This run uses the IHP SG13G2 PDK with a modified .lib file. The gates' delay, capacitance and power values were changed, so the results differ from those of the original IHP SG13G2. The other PDK files (.lef, .gds, wire RC) are unchanged.

==> src/rtl/operand_entry_fsm_pkg.sv <==
// operand_entry_fsm_pkg: shared state encodings, ALU function codes and debounce default
package operand_entry_fsm_pkg;
  typedef enum logic [1:0] {
    WAIT_A = 2'd0,
    WAIT_B = 2'd1,
    ISSUE  = 2'd2
  } state_e;
  localparam logic [2:0] FN_ADD = 3'd0;
  localparam logic [2:0] FN_SUB = 3'd1;
  localparam logic [2:0] FN_AND = 3'd2;
  localparam logic [2:0] FN_OR  = 3'd3;
  localparam logic [2:0] FN_XOR = 3'd4;
  localparam logic [2:0] FN_NOT = 3'd5;
  localparam int DEB_CYCLES_DEF = 16;
endpackage

==> src/rtl/operand_entry_fsm_if.sv <==
// operand_entry_fsm_if: switch/key inputs and registered operation outputs toward the ALU
interface operand_entry_fsm_if #(
  parameter int WIDTH  = 4,
  parameter int FUNC_W = 3
);
  logic [WIDTH-1:0]  sw;
  logic [FUNC_W-1:0] func_sw;
  logic              key_enter;
  logic              key_cancel;
  logic              alu_ready;
  logic [WIDTH-1:0]  a_out;
  logic [WIDTH-1:0]  b_out;
  logic [FUNC_W-1:0] func_out;
  logic              op_valid;
  logic [1:0]        state_out;
  logic [7:0]        ops_issued;
  modport master (
    input  sw, func_sw, key_enter, key_cancel, alu_ready,
    output a_out, b_out, func_out, op_valid, state_out, ops_issued
  );
  modport slave (
    output sw, func_sw, key_enter, key_cancel, alu_ready,
    input  a_out, b_out, func_out, op_valid, state_out, ops_issued
  );
endinterface

==> src/rtl/operand_entry_fsm_key_conditioner.sv <==
// key_conditioner: synchronise an active-low key, optionally debounce (OPERAND_ENTRY_DEBOUNCE_EN), emit one-cycle press pulse
module key_conditioner
  import operand_entry_fsm_pkg::*;
`ifdef OPERAND_ENTRY_DEBOUNCE_EN
#(
  parameter int DEB_CYCLES = DEB_CYCLES_DEF
)
`endif
(
  input  logic clock,
  input  logic resetn,
  input  logic key_n,
  output logic press
);
  logic s1_q, s1_d, s2_q, s2_d, prev_q, prev_d, lvl;
`ifdef OPERAND_ENTRY_DEBOUNCE_EN
  localparam int CW = DEB_CYCLES > 1 ? $clog2(DEB_CYCLES) : 1;
  logic          lvl_q, lvl_d;
  logic [CW-1:0] cnt_q, cnt_d;
  // accept a new level only after DEB_CYCLES consecutive differing samples
  always_comb begin
    lvl_d = lvl_q;
    cnt_d = '0;
    if (s2_q != lvl_q) begin
      if (cnt_q == CW'(DEB_CYCLES - 1)) lvl_d = s2_q;
      else cnt_d = cnt_q + 1'b1;
    end
  end
  // debounce state register, released level after reset
  always_ff @(posedge clock) begin
    if (!resetn) begin
      lvl_q <= 1'b1;
      cnt_q <= '0;
    end else begin
      lvl_q <= lvl_d;
      cnt_q <= cnt_d;
    end
  end
  assign lvl = lvl_q;
`else
  assign lvl = s2_q;
`endif
  // synchroniser chain and previous accepted level for edge detection
  always_comb begin
    s1_d   = key_n;
    s2_d   = s1_q;
    prev_d = lvl;
  end
  // synchroniser and edge-detect registers, released level after reset
  always_ff @(posedge clock) begin
    if (!resetn) begin
      s1_q   <= 1'b1;
      s2_q   <= 1'b1;
      prev_q <= 1'b1;
    end else begin
      s1_q   <= s1_d;
      s2_q   <= s2_d;
      prev_q <= prev_d;
    end
  end
  assign press = prev_q & ~lvl;
endmodule

==> src/rtl/operand_entry_fsm.sv <==
// operand_entry_fsm: press-driven operand A/B/function entry with valid/ready issue to the ALU (debounce via OPERAND_ENTRY_DEBOUNCE_EN)
module operand_entry_fsm
  import operand_entry_fsm_pkg::*;
#(
  parameter int WIDTH      = 4,
  parameter int FUNC_W     = 3,
  parameter int DEB_CYCLES = DEB_CYCLES_DEF
) (
  input  logic                 clock,
  input  logic                 resetn,
  operand_entry_fsm_if.master  bus
);
  state_e            state_q, state_d;
  logic [WIDTH-1:0]  a_q, a_d, b_q, b_d;
  logic [FUNC_W-1:0] f_q, f_d;
  logic [7:0]        ops_q, ops_d;
  logic              enter, cancel;
`ifdef OPERAND_ENTRY_DEBOUNCE_EN
  key_conditioner #(.DEB_CYCLES(DEB_CYCLES)) u_enter (.clock(clock), .resetn(resetn), .key_n(bus.key_enter), .press(enter));
  key_conditioner #(.DEB_CYCLES(DEB_CYCLES)) u_cancel (.clock(clock), .resetn(resetn), .key_n(bus.key_cancel), .press(cancel));
`else
  key_conditioner u_enter (.clock(clock), .resetn(resetn), .key_n(bus.key_enter), .press(enter));
  key_conditioner u_cancel (.clock(clock), .resetn(resetn), .key_n(bus.key_cancel), .press(cancel));
`endif
  // entry sequence; cancel beats enter, and ISSUE ignores keys so the operation stays stable
  always_comb begin
    state_d = state_q;
    a_d     = a_q;
    b_d     = b_q;
    f_d     = f_q;
    ops_d   = ops_q;
    case (state_q)
      WAIT_A: if (enter && !cancel) begin
        a_d     = bus.sw;
        state_d = WAIT_B;
      end
      WAIT_B: if (cancel) begin
        a_d     = '0;
        state_d = WAIT_A;
      end else if (enter) begin
        b_d     = bus.sw;
        f_d     = bus.func_sw;
        state_d = ISSUE;
      end
      ISSUE: if (bus.alu_ready) begin
        ops_d   = ops_q + 8'd1;
        state_d = WAIT_A;
      end
      default: state_d = WAIT_A;
    endcase
  end
  // state and operand registers; reset drops any pending operation
  always_ff @(posedge clock) begin
    if (!resetn) begin
      state_q <= WAIT_A;
      a_q     <= '0;
      b_q     <= '0;
      f_q     <= '0;
      ops_q   <= '0;
    end else begin
      state_q <= state_d;
      a_q     <= a_d;
      b_q     <= b_d;
      f_q     <= f_d;
      ops_q   <= ops_d;
    end
  end
  assign bus.a_out      = a_q;
  assign bus.b_out      = b_q;
  assign bus.func_out   = f_q;
  assign bus.op_valid   = state_q == ISSUE;
  assign bus.state_out  = state_q;
  assign bus.ops_issued = ops_q;
endmodule

==> src/flat_wrapper.sv <==
// flat-port wrapper written by rule: the top's interface ports become plain ports
module operand_entry_fsm_flat import operand_entry_fsm_pkg::*;
#(
  parameter int WIDTH      = 4,
  parameter int FUNC_W     = 3,
  parameter int DEB_CYCLES = DEB_CYCLES_DEF
)
  (clock, resetn, bus_sw, bus_func_sw, bus_key_enter, bus_key_cancel, bus_alu_ready, bus_a_out, bus_b_out, bus_func_out, bus_op_valid, bus_state_out, bus_ops_issued);
  operand_entry_fsm_if #(.WIDTH(WIDTH), .FUNC_W(FUNC_W)) bus_i ();
  input  logic clock;
  input  logic resetn;
  input wire logic [$bits(bus_i.sw)-1:0] bus_sw;
  input wire logic [$bits(bus_i.func_sw)-1:0] bus_func_sw;
  input wire logic [$bits(bus_i.key_enter)-1:0] bus_key_enter;
  input wire logic [$bits(bus_i.key_cancel)-1:0] bus_key_cancel;
  input wire logic [$bits(bus_i.alu_ready)-1:0] bus_alu_ready;
  output wire logic [$bits(bus_i.a_out)-1:0] bus_a_out;
  output wire logic [$bits(bus_i.b_out)-1:0] bus_b_out;
  output wire logic [$bits(bus_i.func_out)-1:0] bus_func_out;
  output wire logic [$bits(bus_i.op_valid)-1:0] bus_op_valid;
  output wire logic [$bits(bus_i.state_out)-1:0] bus_state_out;
  output wire logic [$bits(bus_i.ops_issued)-1:0] bus_ops_issued;
  assign bus_i.sw = bus_sw;
  assign bus_i.func_sw = bus_func_sw;
  assign bus_i.key_enter = bus_key_enter;
  assign bus_i.key_cancel = bus_key_cancel;
  assign bus_i.alu_ready = bus_alu_ready;
  assign bus_a_out = bus_i.a_out;
  assign bus_b_out = bus_i.b_out;
  assign bus_func_out = bus_i.func_out;
  assign bus_op_valid = bus_i.op_valid;
  assign bus_state_out = bus_i.state_out;
  assign bus_ops_issued = bus_i.ops_issued;
  operand_entry_fsm #(.WIDTH(WIDTH), .FUNC_W(FUNC_W), .DEB_CYCLES(DEB_CYCLES)) u_core (.clock(clock), .resetn(resetn), .bus(bus_i));
endmodule
==> config.mk <==
export PLATFORM = ihp-sg13g2
export DESIGN_NAME = operand_entry_fsm_flat
export DESIGN_NICKNAME = d
export VERILOG_FILES = /design/src/rtl/operand_entry_fsm_pkg.sv /design/src/rtl/operand_entry_fsm_if.sv /design/src/rtl/operand_entry_fsm_key_conditioner.sv /design/src/rtl/operand_entry_fsm.sv /design/src/flat_wrapper.sv
export SDC_FILE = /design/constraint.sdc
export NUM_CORES = 1
export LEC_CHECK = 0
export BUFFER_PORTS_ARGS = -buffer_cell sg13g2_buf_2
export CORE_MARGIN = 22
export CORE_UTILIZATION = 55
export DETAILED_ROUTE_END_ITERATION = 12
export LIB_FILES = /design/modified/sg13g2_stdcell_typ_1p20V_25C.lib
export PLACE_DENSITY = 0.84
export SETUP_SLACK_MARGIN = 0.3
export SLEW_MARGIN = 20
export SYNTH_ARGS = -nofsm -noshare
export SYNTH_HDL_FRONTEND = slang
export SYNTH_SLANG_ARGS = --single-unit
==> constraint.sdc <==
create_clock -name clock -period 1.33 [get_ports clock]
set_input_delay 0.1995 -clock clock [delete_from_list [all_inputs] [get_ports clock]]
set_output_delay 0.1995 -clock clock [all_outputs]
set_load 0.05 [all_outputs]
==> ihp-sg13g2_excerpts/config.mk <==
# From ihp-sg13g2/config.mk (excerpt)
# A value set with ?= is a default, which the design's own settings replace.
export DONT_USE_CELLS += \
sg13g2_lgcp_1 \
sg13g2_sighold \
sg13g2_slgcp_1 \
sg13g2_dfrbp_2
export MIN_ROUTING_LAYER    ?= Metal2
export MAX_ROUTING_LAYER    ?= Metal5
==> ihp-sg13g2_excerpts/tech.lef <==
# From ihp-sg13g2/lef/sg13g2_tech.lef (excerpt)
LAYER Metal1
  TYPE ROUTING ;
  DIRECTION HORIZONTAL ;
  PITCH 0.42 ;
  WIDTH 0.16 ;
END Metal1
LAYER Metal2
  TYPE ROUTING ;
  DIRECTION VERTICAL ;
  PITCH 0.48 ;
  WIDTH 0.20 ;
END Metal2
LAYER Metal3
  TYPE ROUTING ;
  DIRECTION HORIZONTAL ;
  PITCH 0.42 ;
  WIDTH 0.20 ;
END Metal3
LAYER Metal4
  TYPE ROUTING ;
  DIRECTION VERTICAL ;
  PITCH 0.48 ;
  WIDTH 0.20 ;
END Metal4
LAYER Metal5
  TYPE ROUTING ;
  DIRECTION HORIZONTAL ;
  PITCH 0.42 ;
  WIDTH 0.20 ;
END Metal5
# From ihp-sg13g2/lef/sg13g2_stdcell.lef (excerpt)
SITE CoreSite
  CLASS CORE ;
  SIZE 0.48 BY 3.78 ;
END CoreSite
==> ihp-sg13g2_excerpts/setRC.tcl <==
# From ihp-sg13g2/setRC.tcl (excerpt)
# Resistance in kohm and capacitance in pF, per um of wire. Final timing uses extracted values instead.
set_layer_rc -layer Metal2 -resistance 2.53519E-03 -capacitance 1.69121E-04
set_layer_rc -layer Metal3 -resistance 1.54329E-03 -capacitance 1.82832E-04
set_layer_rc -layer Metal4 -resistance 6.31424E-04 -capacitance 1.66454E-04
set_layer_rc -layer Metal5 -resistance 6.84051E-04 -capacitance 8.57431E-05
set_wire_rc -signal -resistance 2.07259E-03 -capacitance 1.73072E-04
set_wire_rc -clock -resistance 2.48603E-03 -capacitance 1.44812E-04
==> ihp-sg13g2_excerpts/modified/cells.lib <==
/* modified .lib (not the original values) */
/* An excerpt, not the whole library; the values are the modified ones that the flow read. Cells:
   for some kinds of gate, the type with the most total area after synthesis (run 1). It also covers
   part of the worst setup path after synthesis (run 1). Some of that path's arcs have their delay
   table, with only the index points near the path's slews and loads. Where several tables fit an
   arc's edges, the slowest sets its delay; tables that set no delay on this path are left out.
   Further tables are examples, with their first few index points only. Everything else is left out.
   */
/* /design/modified/sg13g2_stdcell_typ_1p20V_25C.lib (modified) */
library (sg13g2_stdcell_typ_1p20V_25C) {
  delay_model : table_lookup;
  capacitive_load_unit (1,pf);
  leakage_power_unit : "1pW";
  time_unit : "1ns";
  voltage_unit : "1V";
  nom_voltage : 1.2;
  power_lut_template (POWER_7x7ds1) {
    variable_1 : input_transition_time;
    variable_2 : total_output_net_capacitance;
  }
  lu_table_template (TIMING_DELAY_7x7ds1) {
    variable_1 : input_net_transition;
    variable_2 : total_output_net_capacitance;
  }
  power_lut_template (passive_POWER_7x1ds1) {
    variable_1 : input_transition_time;
  }
  cell (sg13g2_a21oi_1) {
    area : 9.072;
    cell_leakage_power : 139.662;
    pin (Y) {
      direction : "output";
      function : "!((A1*A2)+B1)";
      timing () {
        related_pin : "A1";
        timing_sense : negative_unate;
        timing_type : combinational;
        cell_rise (TIMING_DELAY_7x7ds1) {
          index_1 ("0.0186, 0.0966");
          index_2 ("0.001, 0.0234, 0.039");
          values ( \
            "0.0478484, 0.182277, 0.274111", \
            "0.0741008, 0.215385, 0.307651" \
          );
        }
      }
    }
    pin (A1) {
      direction : "input";
      capacitance : 0.00319476;
    }
    pin (A2) {
      direction : "input";
      capacitance : 0.00323246;
    }
    pin (B1) {
      direction : "input";
      capacitance : 0.00305099;
    }
  }
  cell (sg13g2_buf_8) {
    area : 23.5872;
    cell_leakage_power : 879.716;
    pin (X) {
      direction : "output";
      function : "A";
      timing () {
        related_pin : "A";
        timing_sense : positive_unate;
        timing_type : combinational;
        cell_rise (TIMING_DELAY_7x7ds1) {
          index_1 ("0.0186, 0.0966");
          index_2 ("0.001, 0.1872, 0.312");
          values ( \
            "0.0659271, 0.151879, 0.203642", \
            "0.110541, 0.19788, 0.249467" \
          );
        }
      }
    }
    pin (A) {
      direction : "input";
      capacitance : 0.00856578;
    }
  }
  cell (sg13g2_dfrbpq_1) {
    area : 48.9888;
    cell_leakage_power : 811.72;
    pin (Q) {
      direction : "output";
      function : "IQ";
      timing () {
        related_pin : "CLK";
        timing_sense : non_unate;
        timing_type : rising_edge;
        cell_rise (TIMING_DELAY_7x7ds1) {
          index_1 ("0.0186, 0.0966");
          index_2 ("0.039, 0.0648, 0.108");
          values ( \
            "0.238385, 0.303068, 0.410656", \
            "0.272821, 0.337181, 0.44484" \
          );
        }
      }
    }
    pin (CLK) {
      direction : "input";
      capacitance : 0.00235423;
      internal_power () {
        rise_power (passive_POWER_7x1ds1) {
          index_1 ("0.0186, 0.0966");
          values ( \
            "0.00773276, 0.00746235" \
          );
        }
      }
    }
    pin (D) {
      direction : "input";
      capacitance : 0.00120668;
    }
    pin (RESET_B) {
      direction : "input";
      capacitance : 0.00432366;
    }
    ff (IQ,IQN) {
      clear : "RESET_B'";
      clocked_on : "CLK";
      next_state : "D";
    }
  }
  cell (sg13g2_inv_1) {
    area : 5.4432;
    cell_leakage_power : 153.098;
    pin (Y) {
      direction : "output";
      function : "!(A)";
      timing () {
        related_pin : "A";
        timing_sense : negative_unate;
        timing_type : combinational;
        cell_rise (TIMING_DELAY_7x7ds1) {
          index_1 ("0.0966, 0.174");
          index_2 ("0.039, 0.0648, 0.108");
          values ( \
            "0.165448, 0.234193, 0.34891", \
            "0.202788, 0.274515, 0.389621" \
          );
        }
      }
    }
    pin (A) {
      direction : "input";
      capacitance : 0.00252336;
    }
  }
  cell (sg13g2_nand2b_1) {
    area : 9.072;
    cell_leakage_power : 216.078;
    pin (Y) {
      direction : "output";
      function : "!(!A_N*B)";
      internal_power () {
        related_pin : "B";
        rise_power (POWER_7x7ds1) {
          index_1 ("0.0186, 0.0966");
          index_2 ("0.001, 0.0234");
          values ( \
            "0.00142596, 0.00153282", \
            "0.00132498, 0.00144076" \
          );
        }
      }
    }
    pin (A_N) {
      direction : "input";
      capacitance : 0.00177132;
    }
    pin (B) {
      direction : "input";
      capacitance : 0.00239004;
    }
  }
  cell (sg13g2_nand4_1) {
    area : 10.8864;
    pin (Y) {
      direction : "output";
      function : "!(A*B*C*D)";
      timing () {
        related_pin : "D";
        timing_sense : negative_unate;
        timing_type : combinational;
        cell_fall (TIMING_DELAY_7x7ds1) {
          index_1 ("0.174, 0.3294, 0.6408");
          index_2 ("0.001, 0.0234, 0.039");
          values ( \
            "0.09361, 0.231943, 0.323294", \
            "0.112843, 0.261971, 0.35562", \
            "0.138849, 0.312559, 0.412625" \
          );
        }
      }
    }
    pin (A) {
      direction : "input";
      capacitance : 0.00226811;
    }
    pin (B) {
      direction : "input";
      capacitance : 0.00237817;
    }
    pin (C) {
      direction : "input";
      capacitance : 0.00239297;
    }
    pin (D) {
      direction : "input";
      capacitance : 0.00236948;
    }
  }
  cell (sg13g2_nor2_1) {
    area : 7.2576;
    cell_leakage_power : 126.044;
    pin (Y) {
      direction : "output";
      function : "!(A+B)";
      timing () {
        related_pin : "B";
        timing_sense : negative_unate;
        timing_type : combinational;
        cell_rise (TIMING_DELAY_7x7ds1) {
          index_1 ("0.0186, 0.0966");
          index_2 ("0.001, 0.0234");
          values ( \
            "0.0357981, 0.169563", \
            "0.0589015, 0.20522" \
          );
        }
      }
    }
    pin (A) {
      direction : "input";
      capacitance : 0.00243254;
    }
    pin (B) {
      direction : "input";
      capacitance : 0.00233525;
    }
  }
  cell (sg13g2_o21ai_1) {
    area : 9.072;
    cell_leakage_power : 241.882;
    pin (Y) {
      direction : "output";
      function : "!((A1+A2)*B1)";
      timing () {
        related_pin : "A1";
        timing_sense : negative_unate;
        timing_type : combinational;
        cell_rise (TIMING_DELAY_7x7ds1) {
          index_1 ("0.0186, 0.0966");
          index_2 ("0.001, 0.0234");
          values ( \
            "0.0721888, 0.241517", \
            "0.102976, 0.276515" \
          );
        }
      }
    }
    pin (A1) {
      direction : "input";
      capacitance : 0.00293325;
    }
    pin (A2) {
      direction : "input";
      capacitance : 0.00290632;
    }
    pin (B1) {
      direction : "input";
      capacitance : 0.00279238;
    }
  }
  cell (sg13g2_or4_1) {
    area : 14.5152;
    cell_leakage_power : 189.887;
    pin (X) {
      direction : "output";
      function : "(A+B+C+D)";
      timing () {
        related_pin : "A";
        timing_sense : positive_unate;
        timing_type : combinational;
        cell_rise (TIMING_DELAY_7x7ds1) {
          index_1 ("0.0186, 0.0966");
          index_2 ("0.001, 0.0234, 0.039");
          values ( \
            "0.082411, 0.167373, 0.221279", \
            "0.134969, 0.219744, 0.273668" \
          );
        }
      }
    }
    pin (A) {
      direction : "input";
      capacitance : 0.00243258;
    }
    pin (B) {
      direction : "input";
      capacitance : 0.00234732;
    }
    pin (C) {
      direction : "input";
      capacitance : 0.00231653;
    }
    pin (D) {
      direction : "input";
      capacitance : 0.00223935;
    }
  }
  cell (sg13g2_tiehi) {
    area : 7.2576;
    cell_leakage_power : 88.8411;
    pin (L_HI) {
      direction : "output";
      function : "1";
    }
  }
  cell (sg13g2_xnor2_1) {
    area : 14.5152;
    cell_leakage_power : 268.778;
    pin (Y) {
      direction : "output";
      function : "!(A^B)";
      internal_power () {
        related_pin : "B";
        rise_power (POWER_7x7ds1) {
          index_1 ("0.0186, 0.0966");
          index_2 ("0.001, 0.0234, 0.039");
          values ( \
            "0.00556826, 0.00554512, 0.00541879", \
            "0.00533223, 0.00544258, 0.00541577" \
          );
        }
      }
    }
    pin (A) {
      direction : "input";
      capacitance : 0.00545314;
    }
    pin (B) {
      direction : "input";
      capacitance : 0.00493566;
    }
  }
  cell (sg13g2_xor2_1) {
    area : 14.5152;
    pin (X) {
      direction : "output";
      function : "(A^B)";
      timing () {
        related_pin : "B";
        timing_sense : positive_unate;
        timing_type : combinational;
        when : "!A";
        cell_fall (TIMING_DELAY_7x7ds1) {
          index_1 ("0.0186, 0.0966");
          index_2 ("0.001, 0.0234");
          values ( \
            "0.0777259, 0.136201", \
            "0.107691, 0.167553" \
          );
        }
      }
    }
    pin (A) {
      direction : "input";
      capacitance : 0.00557291;
    }
    pin (B) {
      direction : "input";
      capacitance : 0.00498154;
    }
  }
}
Results with the modified .lib:
; Word-level counts from Yosys, hierarchy flattened
; Cells that the tools add are included.
[totals]
reg_bits = 27
output_inout_bits = 22
[classes]
add_sub_neg = 1
eq_ne = 6
n_mux = 8
n_bitwise = 5
reduce_logical = 8
[op_table]
columns = cell, n
row1 = $reduce_and A3 Y1, 3
row2 = $add A8 B1 Y8 const B, 1
row3 = $mux W2, 4
row4 = $mux W4, 2
row5 = $pmux W4 S2, 1
row6 = $pmux W2 S3, 1
row7 = $ne A2 B1 Y1 const B, 2
row8 = $ne A3 B1 Y1 const B, 1
row9 = $not A1 Y1, 3
row10 = $and A1 B1 Y1, 2
row11 = $eq A2 B1 Y1 const B, 1
row12 = $eq A2 B2 Y1 const B, 1
row13 = $logic_not A2 Y1, 1
row14 = $ne A2 B2 Y1 const B, 1
row15 = $reduce_and A2 Y1, 1
row16 = $reduce_bool A2 Y1, 1
row17 = $logic_and A1 B1 Y1, 1
row18 = $logic_not A1 Y1, 1

; Longest topological paths before layout
; Gate-level depths: netlist (run 1).
[depth]
depth_word = 6
ltp_mapped = 5
depth_no_buf = 5

; Hierarchy
; Synthesis (run 1) repeated with hierarchy kept, for this count alone.
[unflattened]
hier_cells = 112
hier_area_um2 = 2242.6
[modules_own_cells]
columns = mod, n_inst, cells_per_inst, area_each_um2, seq_area_each_um2
row1 = operand_entry_fsm, 1, 96, 1854.3, 1028.8
row2 = key_conditioner, 2, 8, 194.1, 147.0

; Worst setup path before layout (run 1)
; OpenSTA, ideal clock, no wires.
[synth_timing]
path_kind = register to register
from = register u_core.state_q[1], in the netlist u_core.bus.state_out[1]
to = register u_core.ops_q[2], in the netlist u_core.bus.ops_issued[2]
setup_time_ns = 0.110
arrival_time_ns = 0.933
required_ns = 1.220
slack_ns = 0.287
stages_incl_launch_ff = 6
period_less_slack_ns = 1.043
cell_sequence = dfrbpq_1 > nand2b_1 > inv_1 > nand4_1 > xor2_1 > nor2_1
[synth_via]
elab_chain_cells = 2
[synth_rtl]
columns = element, line
row1 = start: declaration, operand_entry_fsm.sv:13  ; state_e state_q, state_d;
row2 = start signal: assignment, operand_entry_fsm.sv:61  ; state_q <= state_d;
row3 = $eq A2 B2 Y1, n/a
row4 = via bus_op_valid, flat_wrapper.sv:20  ; output wire logic [$bits(bus_i.op_valid)-1:0] bus_op_valid;
row5 = $reduce_and A2 Y1 (no source line), n/a
row6 = end signal: assignment, operand_entry_fsm.sv:65  ; ops_q <= ops_d;
row7 = end: declaration, operand_entry_fsm.sv:16  ; logic [7:0] ops_q, ops_d;
; The timed path passes the listed nets, and every way through them passes these cells.
; A chain may end at the register's enable or synchronous reset.

; Worst setup path after layout (run 1)
[layout_timing]
from = register u_core.state_q[1], in the netlist u_core.bus.state_out[1]
to = register u_core.ops_q[5], in the netlist u_core.bus.ops_issued[5]
[layout_via]
elab_chain_cells = 2
[layout_rtl]
columns = element, line
row1 = $eq A2 B2 Y1, operand_entry_fsm.sv:32  ; case (state_q)
row2 = $reduce_and A2 Y1 (no source line), n/a
; Every way passes these cells.

; Use of the excerpt's cells after synthesis (run 1)
[synth_cell_usage]
columns = cell, n, area_um2
row1 = dfrbpq_1, 27, 1322.7
row2 = nand2b_1, 14, 127.0
row3 = xnor2_1, 7, 101.6
row4 = a21oi_1, 8, 72.6
row5 = nor2_1, 10, 72.6
row6 = o21ai_1, 5, 45.4
row7 = inv_1, 6, 32.7
row8 = xor2_1, 2, 29.0
row9 = buf_8, 1, 23.6
row10 = nand4_1, 2, 21.8
row11 = or4_1, 1, 14.5
row12 = tiehi, 1, 7.3
row13 = types not in the excerpt (9), 32, 284.9
row14 = total, 116, 2155.5

; Worst setup path after synthesis (run 1), arc by arc
; OpenSTA, ideal clock, no wires.
[synth_path_start]
path_kind = register to register
launch_clk_at_ns = 0.0000
[synth_path_arcs]
columns = cell, arc, edge_in_out, input_slew_ns, load_cap_pF, cell_delay_ns, out_arrival_ns
row1 = dfrbpq_1, CLK to Q, rise to rise, 0.0000, 0.0642, 0.2935, 0.2935
row2 = nand2b_1, B to Y, rise to fall, 0.2401, 0.0193, 0.1447, 0.4383
row3 = inv_1, A to Y, fall to rise, 0.1083, 0.0549, 0.2138, 0.6520
row4 = nand4_1, D to Y, rise to fall, 0.2223, 0.0049, 0.1243, 0.7763
row5 = xor2_1, B to X, fall to fall, 0.0903, 0.0023, 0.1087, 0.8850
row6 = nor2_1, B to Y, fall to rise, 0.0573, 0.0012, 0.0485, 0.9335
[synth_path_end]
arrival_time_ns = 0.9335
required_ns = 1.2203
slack_ns = 0.2868

Results with the modified .lib:
==> metrics.yaml, run 1 <==
hpwl_microns: 3070
worst_pin_slew_ns: 0.202
ys_seq_area_share_pct: 61.4
drt_drc_violations_left: 0
slowest_stage: "dfrbpq_1"
synth_cell_types: 21
layout_commonest_cell: "buf_2"
gr-total-overflow: 0
endpoint_kind: "flip-flop"
fin_crit_ns: 0.963
min_from: "bus_key_enter"
synth_top_area_share_pct: 61.4
synth_cells: 116
clkSinkCount: 27
pin_count: 34
synthTopCellsByArea: "dfrbpq_1 (61%), nand2b_1 (5.9%), nand2_1 (5.1%)"
final_cell_mix: "buf_2 (38), dfrbpq_1 (27), tiehi (27), nand2_1 (15), nand2b_1 (14)"
grt_pass1_wl_microns: 6090
yosysTopAreaCell: "dfrbpq_1"
cts_tree: "built"
grt_pass1_vias: 951
setup_viol: 0
antenna_cells: 0
cpPeakStageDelay_ns: 0.23
vias: 887
core-area_sq_um: 3770
rsz0062_at_grt: "false"
hold_viol: 0
area_growth_pct: 25.8
fin_ws_ns: 0.367
htreeDepth: 2
status: "finished, final reports clean"
cp.buffers_inverters: 1
cts-root-buf: "buf_2"
setup_tns_ns: 0
ant_nets: 0
gp_congestion: 0.531
track_usage_pct: 5.10
worstHoldPathCells: 2
port_buffers: 33
stdcell_count: 183
rrSetupSlack_ns: 0.37
drt_iter0_drc: 53
wirelength_microns: 3890
critical_path.cell_chain: "nand2b_1, buf_1, nor3_1, xnor2_1, nor2_1"
p_per_area_nw_per_um2: 382
fmax_mhz: 1040
critPathLaunchType: "flip-flop"
cp_data_required_time_ns: 1.47
p_leak_uw: 0.118
clock_path_buffers: 2
dpl-instance-area_sq_um: 2630
clk_pin_slew_worst_paths_ns: 0.08
dieArea_sq_um: 11400
ff2ff_path_depth: 5
wl_per_cell_microns: 21.2
grt_max_degree: 9
rows: 16
ir_worst_vdd_uv: 2290
drv_cap: 0
pre_cts_ws_ns: 0.436
critical_path_arrival_ns: 1.10
cts_hold_buffers: 0
clk_latency_ns: 0.24
finalInstanceArea_sq_um: 2710
fin_nets: 196
dp.cells: 176
antenna_found_initial: 0
r2r-start: "u_core.bus.state_out[1]$_SDFFE_PN0P_"
numCtsBuffers: 5
period_share_pct: 72.4
die_h_microns: 107
critical_path_class: "flip-flop to flip-flop"
worst_hold_path_type: "input pin to flip-flop"
path_max_fanout: 7
start_util_pct: 57.1
ys_warn_count: 1
firstDrtPassIters: 4
synth-seq-cells: 27
drv_fanout: 0
tap_cells: 0
netlist_area_sq_um: 2160
synth.avg_cell_area_sq_um: 18.6
viasPerCell: 4.85
slew_violations: 0
hold_end: "u_core.u_enter.s1_q$_SDFF_PN1_"
slew_headroom_pct: 91.9
finClkSkew_ns: 0.00755
fp.dieW_microns: 107
r2r_end: "u_core.bus.ops_issued[5]$_SDFFE_PN0P_"
crit_family: "simple AND/OR/NAND/NOR gates"
drive_gt1_share_pct: 23.5
## Yosys cell counts
cell type,count
dfrbpq_1,27
nand2_1,15
nand2b_1,14
nor2_1,10
a21oi_1,8
xnor2_1,7
inv_1,6
o21ai_1,5
nand3_1,4
nor4_1,4
buf_1,2
nand4_1,2
nor2b_1,2
nor3_1,2
xor2_1,2
buf_2,1
buf_8,1
nand2b_2,1
nor4_2,1
or4_1,1
tiehi,1
## cell type report
| type | instances | area, sq um |
|---|---|---|
| Clock buffer | 5 | 45.4 |
| Clock inverter | 1 | 5.44 |
| Fill cell | 182 | 1060 |
| Inverter | 6 | 34.5 |
| Multi-Input combinational cell | 78 | 757 |
| Sequential cell | 27 | 1320 |
| Tie cell | 27 | 196 |
| Timing Repair Buffer | 39 | 350 |
## report_power, final
| group | internal, uW | switching (uW) |
|---|---|---|
| clock network | 66.5 | 147 |
| registers | 757 | 3.74 |
| logic | 19.4 | 41.2 |
| total | 843 | 192 |
## through the flow
step / power [uW] / hold WS [ns] / utilization, %
global route: 1070 / 0.0774 / 71.8
detailed placement: 837 / 0.220 / 69.8
global placement: 835 / 0.215 / 69.8
floorplan: 815 / 0.212 / -
CTS: 1040 / 0.0941 / 71.5
finish: 1040 / 0.103 / 71.8
## cell families after synthesis
group / after synthesis / share of synthesized area (%)
other cells: 1 / 0.337
flops: 27 / 61.4
buf+inv: 10 / 3.70
compound gates: 13 / 5.47
simple gates: 56 / 23.1
xor+xnor: 9 / 6.06
## registers in the layout (all words and copies together), names as in the netlist
signal / count
u_core.bus.ops_issued: 8
u_core.bus.a_out: 4
u_core.bus.b_out: 4
u_core.bus.func_out: 3
u_core.bus.state_out: 2
u_core.u_cancel.lvl: 1
u_core.u_cancel.prev_q: 1
u_core.u_cancel.s1_q: 1
u_core.u_enter.lvl: 1
u_core.u_enter.prev_q: 1
u_core.u_enter.s1_q: 1
## worst max path at each step
stage	slack, ns	endpoint	cells past startpoint	from
after floorplan	0.35	u_core.bus.func_out[0]$_SDFFE_PN0P_	5	u_core.bus.state_out[0]$_SDFFE_PN0P_
after global placement	0.46	u_core.bus.func_out[0]$_SDFFE_PN0P_	5	u_core.bus.state_out[0]$_SDFFE_PN0P_
after detailed placement	0.44	u_core.bus.func_out[2]$_SDFFE_PN0P_	5	u_core.bus.state_out[0]$_SDFFE_PN0P_
after CTS	0.36	bus_op_valid	3	u_core.bus.state_out[1]$_SDFFE_PN0P_
after global routing	0.30	bus_op_valid	3	u_core.bus.state_out[1]$_SDFFE_PN0P_
final	0.37	u_core.bus.ops_issued[5]$_SDFFE_PN0P_	5	u_core.bus.state_out[1]$_SDFFE_PN0P_
## timing repair
action                                  4_1_cts  5_1_grt
endpoints found under the setup margin        1        2
setup buffers                                 1        0
resized for setup                             1        2
## metal layers
layer,up-vias,global-route usage [%],wire [microns]
Metal1,505,-,-
Metal2,378,14.1,2270
Metal3,4,7.28,1600
Metal4,0,0,11
Metal5,-,0,0
Note: power is estimated with default switching activity, not from simulation.
==> run 2: changes to the inputs <==
--- a/config.mk
+++ b/config.mk
@@ -7,10 +7,10 @@
 export LEC_CHECK = 0
 export BUFFER_PORTS_ARGS = -buffer_cell sg13g2_buf_2
 export CORE_MARGIN = 22
-export CORE_UTILIZATION = 55
+export CORE_UTILIZATION = 47
 export DETAILED_ROUTE_END_ITERATION = 12
 export LIB_FILES = /design/modified/sg13g2_stdcell_typ_1p20V_25C.lib
-export PLACE_DENSITY = 0.84
+export PLACE_DENSITY = 0.77
 export SETUP_SLACK_MARGIN = 0.3
 export SLEW_MARGIN = 20
 export SYNTH_ARGS = -nofsm -noshare
==> constraint.sdc (replaced) <==
create_clock -name clock -period 0.8 [get_ports clock]
set_input_delay 0.12 -clock clock [delete_from_list [all_inputs] [get_ports clock]]
set_output_delay 0.12 -clock clock [all_outputs]
set_load 0.05 [all_outputs]
Results with the modified .lib:
==> run 2 against run 1 <==
  * Sequential power increased by 67%
  * Hold slack lost 0.094 ns
  * Critical endpoint is now u_core.bus.a_out[2]$_SDFFE_PN0P_
  * Global-route usage is 0.12 points higher
  * First-iteration DRC count increased by 5.7%
  * Clock power rose by 80%
  * Final area is 30% higher
  * Largest power group unchanged
  * Highest routed layer unchanged
  * Register-to-register slack got worse by 0.47 ns
  * Sequential share of layout area down 10 points
  * The flow now finishes with violations (setup timing)
  * Flip-flop and latch count stayed put
  * Power increased by 73%
  * Count of clock-buffer cells in the layout increased by 2
==> metrics.yaml, run 2 (same netlist as run 1, synthesis figures left out) <==
status: "complete, but fails checks"  # was finished, final reports clean
violations: "setup timing"
fin_ws_ns: -0.107  # was 0.367 ns
rsz0062_at_grt: "true"  # was false
path_max_fanout: 4  # was 7
critical_path_arrival_ns: 1.05  # was 1.10 ns
gp_congestion: 0.521  # was 0.531
worst_hold_path_type: "input pin to flip-flop"  # unchanged
hold_ws_ns: 0.00871  # was 0.103 ns
layout_commonest_cell: "tiehi"  # was buf_2
endpoint_kind: "flip-flop"  # unchanged
firstDrtPassIters: 4  # unchanged
core-area_sq_um: 4320  # was 3770 sq um
cts_tree: "built"  # unchanged
hpwl_microns: 3210  # was 3070 microns
port_buffers: 33  # unchanged
final_cell_mix: "tiehi (27), buf_1 (25), buf_2 (23), buf_8 (23), dfrbpq_2 (20)"  # was buf_2 (38), dfrbpq_1 (27), tiehi (27), nand2_1 (15), nand2b_1 (14)
cts-root-buf: "buf_2"  # unchanged
rows: 17  # was 16
p_per_area_nw_per_um2: 511  # was 382 nW/um^2
setup_viol: 20  # was 0
vias: 1042  # was 887
die_h_microns: 112  # was 107 microns
clk_pin_slew_worst_paths_ns: 0.09  # was 0.08 ns
pin_count: 34  # unchanged
wirelength_microns: 4630  # was 3890 microns
period_share_pct: 113  # was 72.4%
ir_worst_vdd_uv: 2910  # was 2290 uV
slew_violations: 0  # unchanged
antenna_found_initial: 0  # unchanged
largest_register_ffs: 8  # unchanged
gr-total-overflow: 0  # unchanged
p_leak_uw: 0.126  # was 0.118 uW
cts_hold_buffers: 0  # unchanged
tap_cells: 0  # unchanged
drt_drc_violations_left: 0  # unchanged
finClkSkew_ns: 0.0160  # was 0.00755 ns
drt_iter0_drc: 56  # was 53
viasPerCell: 4.89  # was 4.85
clk_latency_ns: 0.25  # was 0.24 ns
wl_per_cell_microns: 21.7  # was 21.2 microns
drv_fanout: 0  # unchanged
clock_path_buffers: 2  # unchanged
critical_path_class: "flip-flop to flip-flop"  # unchanged
drive_gt1_share_pct: 44.6  # was 23.5%
fin_crit_ns: 0.907  # was 0.963 ns
area_growth_pct: 63.0  # was 25.8%
total_power_uw: 1800  # was 1040 uW
start_util_pct: 49.9  # was 57.1%
ant_nets: 0  # unchanged
dieArea_sq_um: 12500  # was 11400 sq um
htreeDepth: 2  # unchanged
worst_pin_slew_ns: 0.172  # was 0.202 ns
slew_headroom_pct: 93.1  # was 91.9%
setup_tns_ns: -1.14  # was 0 ns
drv_cap: 0  # unchanged
track_usage_pct: 5.22  # was 5.10%
cp_data_required_time_ns: 0.94  # was 1.47 ns
critPathLaunchType: "flip-flop"  # unchanged
fp.dieW_microns: 112  # was 107 microns
grt_pass1_vias: 1047  # was 951
fin_nets: 224  # was 196
grt_pass1_wl_microns: 6910  # was 6090 microns
clkSinkCount: 27  # unchanged
hold_viol: 0  # unchanged
grt_max_degree: 9  # unchanged
fmax_mhz: 1100  # was 1040 MHz
antenna_cells: 0  # unchanged
numCtsBuffers: 5  # unchanged
==> run 2: cell count changes in the layout (fill, tap and decap cells not counted), moves of 3 or more <==
| cell | previous run | this run |
|---|---|---|
| buf_8 | 0 | 23 |
| buf_1 | 5 | 25 |
| dfrbpq_1 | 27 | 7 |
| dfrbpq_2 | 0 | 20 |
| buf_2 | 38 | 23 |
| nand2_1 | 15 | 7 |
| nand2_2 | 0 | 8 |
| a21oi_1 | 8 | 4 |
| a21oi_2 | 0 | 4 |
| nor4_1 | 3 | 0 |
| nor4_2 | 2 | 5 |
==> run 2: worst paths after layout <==
| check | startpoint | end | slack (ns) | depth (start not counted) |
|---|---|---|---|---|
| setup / recovery | u_core.u_enter.lvl$_SDFF_PN1_ | u_core.bus.a_out[2]$_SDFFE_PN0P_ | -0.11 | 4 |
| hold / removal | bus_key_cancel | u_core.u_cancel.s1_q$_SDFF_PN1_ | 0.009 | 2 |
| setup reg to reg | u_core.u_enter.lvl$_SDFF_PN1_ | u_core.bus.a_out[2]$_SDFFE_PN0P_ | -0.11 | 4 |
| hold reg to reg | u_core.u_enter.s1_q$_SDFF_PN1_ | u_core.u_enter.lvl$_SDFF_PN1_ | 0.24 | 1 |
==> run 2: critical path: stages, from the launching register on <==
cell and delay (ns):
dfrbpq_1 0.18, nand2b_2 0.09, or4_1 0.30, buf_2 0.14, o21ai_1 0.09
==> run 2: metrics by stage <==
step	util (%)	setup WS (ns)	cell area (sq um)	cells
final	81.3	-0.107	3510	213
after floorplan	-	-0.0491	2400	142
after CTS	78.3	-0.0717	3380	206
after global placement	63.4	-0.0194	2740	182
after global routing	81.3	-0.154	3510	213
after detailed placement	63.4	-0.0698	2740	182
==> run 2: layer usage <==
metal | wire, microns | track usage [%] | part of all wire [%]
Metal5 | 0 | 0 | 0
Metal4 | 85 | 0 | 1.8
Metal3 | 1680 | 6.95 | 36
Metal2 | 2860 | 15.0 | 62
==> run 2: cell type report <==
class / instances / area (sq um)
sequential: 27 / 1360
fill: 153 / 806
timing repair buffer: 67 / 978
multi-input combinational: 78 / 871
tie: 27 / 196
clock buffer: 7 / 59.9
clock inverter: 1 / 5.44
inverter: 6 / 43.5
==> run 2: repair_timing <==
item,4_1_cts,5_1_grt
hold endpoints to repair,0,2
endpoints found under the setup margin,43,43
setup buffers,16,7
pin swaps,20,9
gates resized for setup,74,14
==> run 2: power by group <==
| part | internal [uW] | total (uW) | switching (uW) |
|---|---|---|---|
| clock network | 134 | 386 | 252 |
| registers | 1260 | 1270 | 9.57 |
| logic | 56.8 | 138 | 80.9 |
==> run 3: changes to the inputs <==
--- a/config.mk
+++ b/config.mk
@@ -11,6 +11,7 @@
 export DETAILED_ROUTE_END_ITERATION = 12
 export LIB_FILES = /design/modified/sg13g2_stdcell_typ_1p20V_25C.lib
 export PLACE_DENSITY = 0.77
+export RECOVER_POWER = 100
 export SETUP_SLACK_MARGIN = 0.3
 export SLEW_MARGIN = 20
 export SYNTH_ARGS = -nofsm -noshare
Results with the modified .lib:
==> run 3 against run 2 <==
  * The run still ends with setup timing unresolved
  * Clock power about the same
  * Sequential power about the same
  * Register-to-register slack about the same
  * Clock skew about the same
  * Worst setup slack got worse by 0.0017 ns
  * Combinational power about the same
  * Non-clock buffer count unchanged
  * First-iteration DRC count decreased by 21%
  * Sequential share of layout area decreased by 0.11 points
  * Critical path type unchanged
==> metrics.yaml, run 3 (same netlist as run 1, synthesis figures left out) <==
die_h_microns: 112  # unchanged
fmax_mhz: 1100  # about the same
fin_crit_ns: 0.909  # was 0.907 ns
antenna_found_initial: 0  # unchanged
slew_violations: 0  # unchanged
critPathLaunchType: "flip-flop"  # unchanged
dieArea_sq_um: 12500  # unchanged
tap_cells: 0  # unchanged
critical_path_arrival_ns: 1.05  # about the same
area_growth_pct: 61.0  # was 63.0%
start_util_pct: 49.9  # unchanged
antenna_cells: 0  # unchanged
slew_headroom_pct: 92.9  # was 93.1%
finClkSkew_ns: 0.0159  # was 0.0160 ns
setup_viol: 20  # unchanged
gr-total-overflow: 0  # unchanged
cp_data_required_time_ns: 0.94  # about the same
period_share_pct: 114  # was 113%
fin_nets: 224  # unchanged
p_leak_uw: 0.125  # was 0.126 uW
numCtsBuffers: 5  # unchanged
clk_latency_ns: 0.25  # about the same
p_int_uw: 1450  # about the same
htreeDepth: 2  # unchanged
cts_tree: "built"  # unchanged
status: "complete, but fails checks"  # unchanged
rows: 17  # unchanged
largest_register_ffs: 8  # unchanged
path_max_fanout: 4  # unchanged
grt_pass1_wl_microns: 6910  # unchanged
critical_path_class: "flip-flop to flip-flop"  # unchanged
p_sw_share_pct: 18.9  # was 19.1%
drive_gt1_share_pct: 38.5  # was 44.6%
dpl-instance-area_sq_um: 2740  # unchanged
power_switching_uw: 339  # was 343 uW
ir_worst_vdd_uv: 3040  # was 2910 uV
drv_cap: 0  # unchanged
pin_count: 34  # unchanged
track_usage_pct: 5.22  # unchanged
endpoint_kind: "flip-flop"  # unchanged
core-area_sq_um: 4320  # unchanged
drv_fanout: 0  # unchanged
dp.cells: 182  # unchanged
clock_path_buffers: 2  # unchanged
grt_max_degree: 9  # unchanged
firstDrtPassIters: 4  # unchanged
p_seq_share_pct: 71.0  # was 70.8%
gp_congestion: 0.521  # unchanged
wirelength_microns: 4630  # about the same
cts-root-buf: "buf_2"  # unchanged
fin_ws_ns: -0.109  # was -0.107 ns
p_per_area_nw_per_um2: 515  # was 511 nW/um^2
rsz0062_at_grt: "true"  # unchanged
port_buffers: 33  # unchanged
ant_nets: 0  # unchanged
final_cell_mix: "tiehi (27), buf_1 (26), buf_2 (22), buf_8 (22), dfrbpq_1 (18)"  # was tiehi (27), buf_1 (25), buf_2 (23), buf_8 (23), dfrbpq_2 (20)
vias: 1040  # was 1042
wl_per_cell_microns: 21.7  # about the same
comb_power_share_pct: 7.6  # was 7.7%
drt_iter0_drc: 44  # was 56
fillers: 166  # was 153
clkPwrFrac_pct: 21.4  # was 21.5%
violations: "setup timing"  # unchanged
stdcell_count: 213  # unchanged
fp.dieW_microns: 112  # unchanged
worst_hold_path_type: "input pin to flip-flop"  # unchanged
clk_pin_slew_worst_paths_ns: 0.09  # about the same
drt_drc_violations_left: 0  # unchanged
hold_viol: 0  # unchanged
viasPerCell: 4.88  # was 4.89
hpwl_microns: 3210  # unchanged
finalInstanceArea_sq_um: 3470  # was 3510 sq um
layout_commonest_cell: "tiehi"  # unchanged
cts_hold_buffers: 0  # unchanged
worst_pin_slew_ns: 0.178  # was 0.172 ns
clkSinkCount: 27  # unchanged
grt_pass1_vias: 1047  # unchanged
run 3: what timing repair did:
item | CTS | global route
gates resized for setup | 74 | 14
pin swaps | 20 | 9
hold endpoints to repair | 0 | 2
setup buffers | 16 | 7
setup endpoints to repair | 43 | 43
run 3: final cells by class:
class / instances / area [sq um] / area share [%]
clock buffers: 7 / 59.9 / 1.73
clock inverters: 1 / 5.44 / 0.157
inverters: 6 / 43.5 / 1.25
repair buffers: 67 / 967 / 27.9
tie cells: 27 / 196 / 5.65
multi-input cells: 78 / 860 / 24.8
flip-flops and latches: 27 / 1340 / 38.6
run 3: path summary, 6_finish.rpt:
kind	from	to	slack, ns	cells past startpoint
setup reg to reg	u_core.u_enter.lvl$_SDFF_PN1_	u_core.bus.a_out[2]$_SDFFE_PN0P_	-0.11	4
hold reg to reg	u_core.u_enter.s1_q$_SDFF_PN1_	u_core.u_enter.lvl$_SDFF_PN1_	0.24	1
hold / removal	bus_key_cancel	u_core.u_cancel.s1_q$_SDFF_PN1_	0.01	2
setup / recovery	u_core.u_enter.lvl$_SDFF_PN1_	u_core.bus.a_out[2]$_SDFFE_PN0P_	-0.11	4
run 3: stage by stage:
stage	setup WS, ns	utilization, %	hold WS [ns]	power, uW	TNS (ns)
after floorplan	-0.0491	-	0.195	1360	-0.378
after global placement	-0.0194	63.4	0.216	1400	-0.0264
after detailed placement	-0.0698	63.4	0.214	1400	-0.235
after CTS	-0.0717	78.3	0.00400	1790	-0.639
after global routing	-0.154	80.4	-0.0188	1850	-2.11
final	-0.109	80.4	0.0123	1790	-1.19
run 3: critical path, stage by stage (launching register included):
cell and delay, ns:
dfrbpq_1 0.18, nand2b_2 0.09, or4_1 0.31, buf_2 0.14
o21ai_1 0.09
run 3: routing by layer:
| layer | part of all wire, % | wire length (microns) | vias to the layer above | GRT usage (%) |
|---|---|---|---|---|
| Metal1 | - | - | 566 | - |
| Metal5 | 0 | 0 | - | 0 |
| Metal2 | 62 | 2890 | 457 | 15.0 |
| Metal3 | 36 | 1680 | 17 | 6.95 |
| Metal4 | 1.3 | 58 | 0 | 0 |
run 3: power by group through the flow:
stage                     clock, uW  combinational, uW  sequential, uW
final                           383                135            1270
after global routing            437                148            1270
after CTS                       394                126            1270
after detailed placement          0                104            1300
after global placement            0                101            1300
after floorplan                   0               44.2            1310
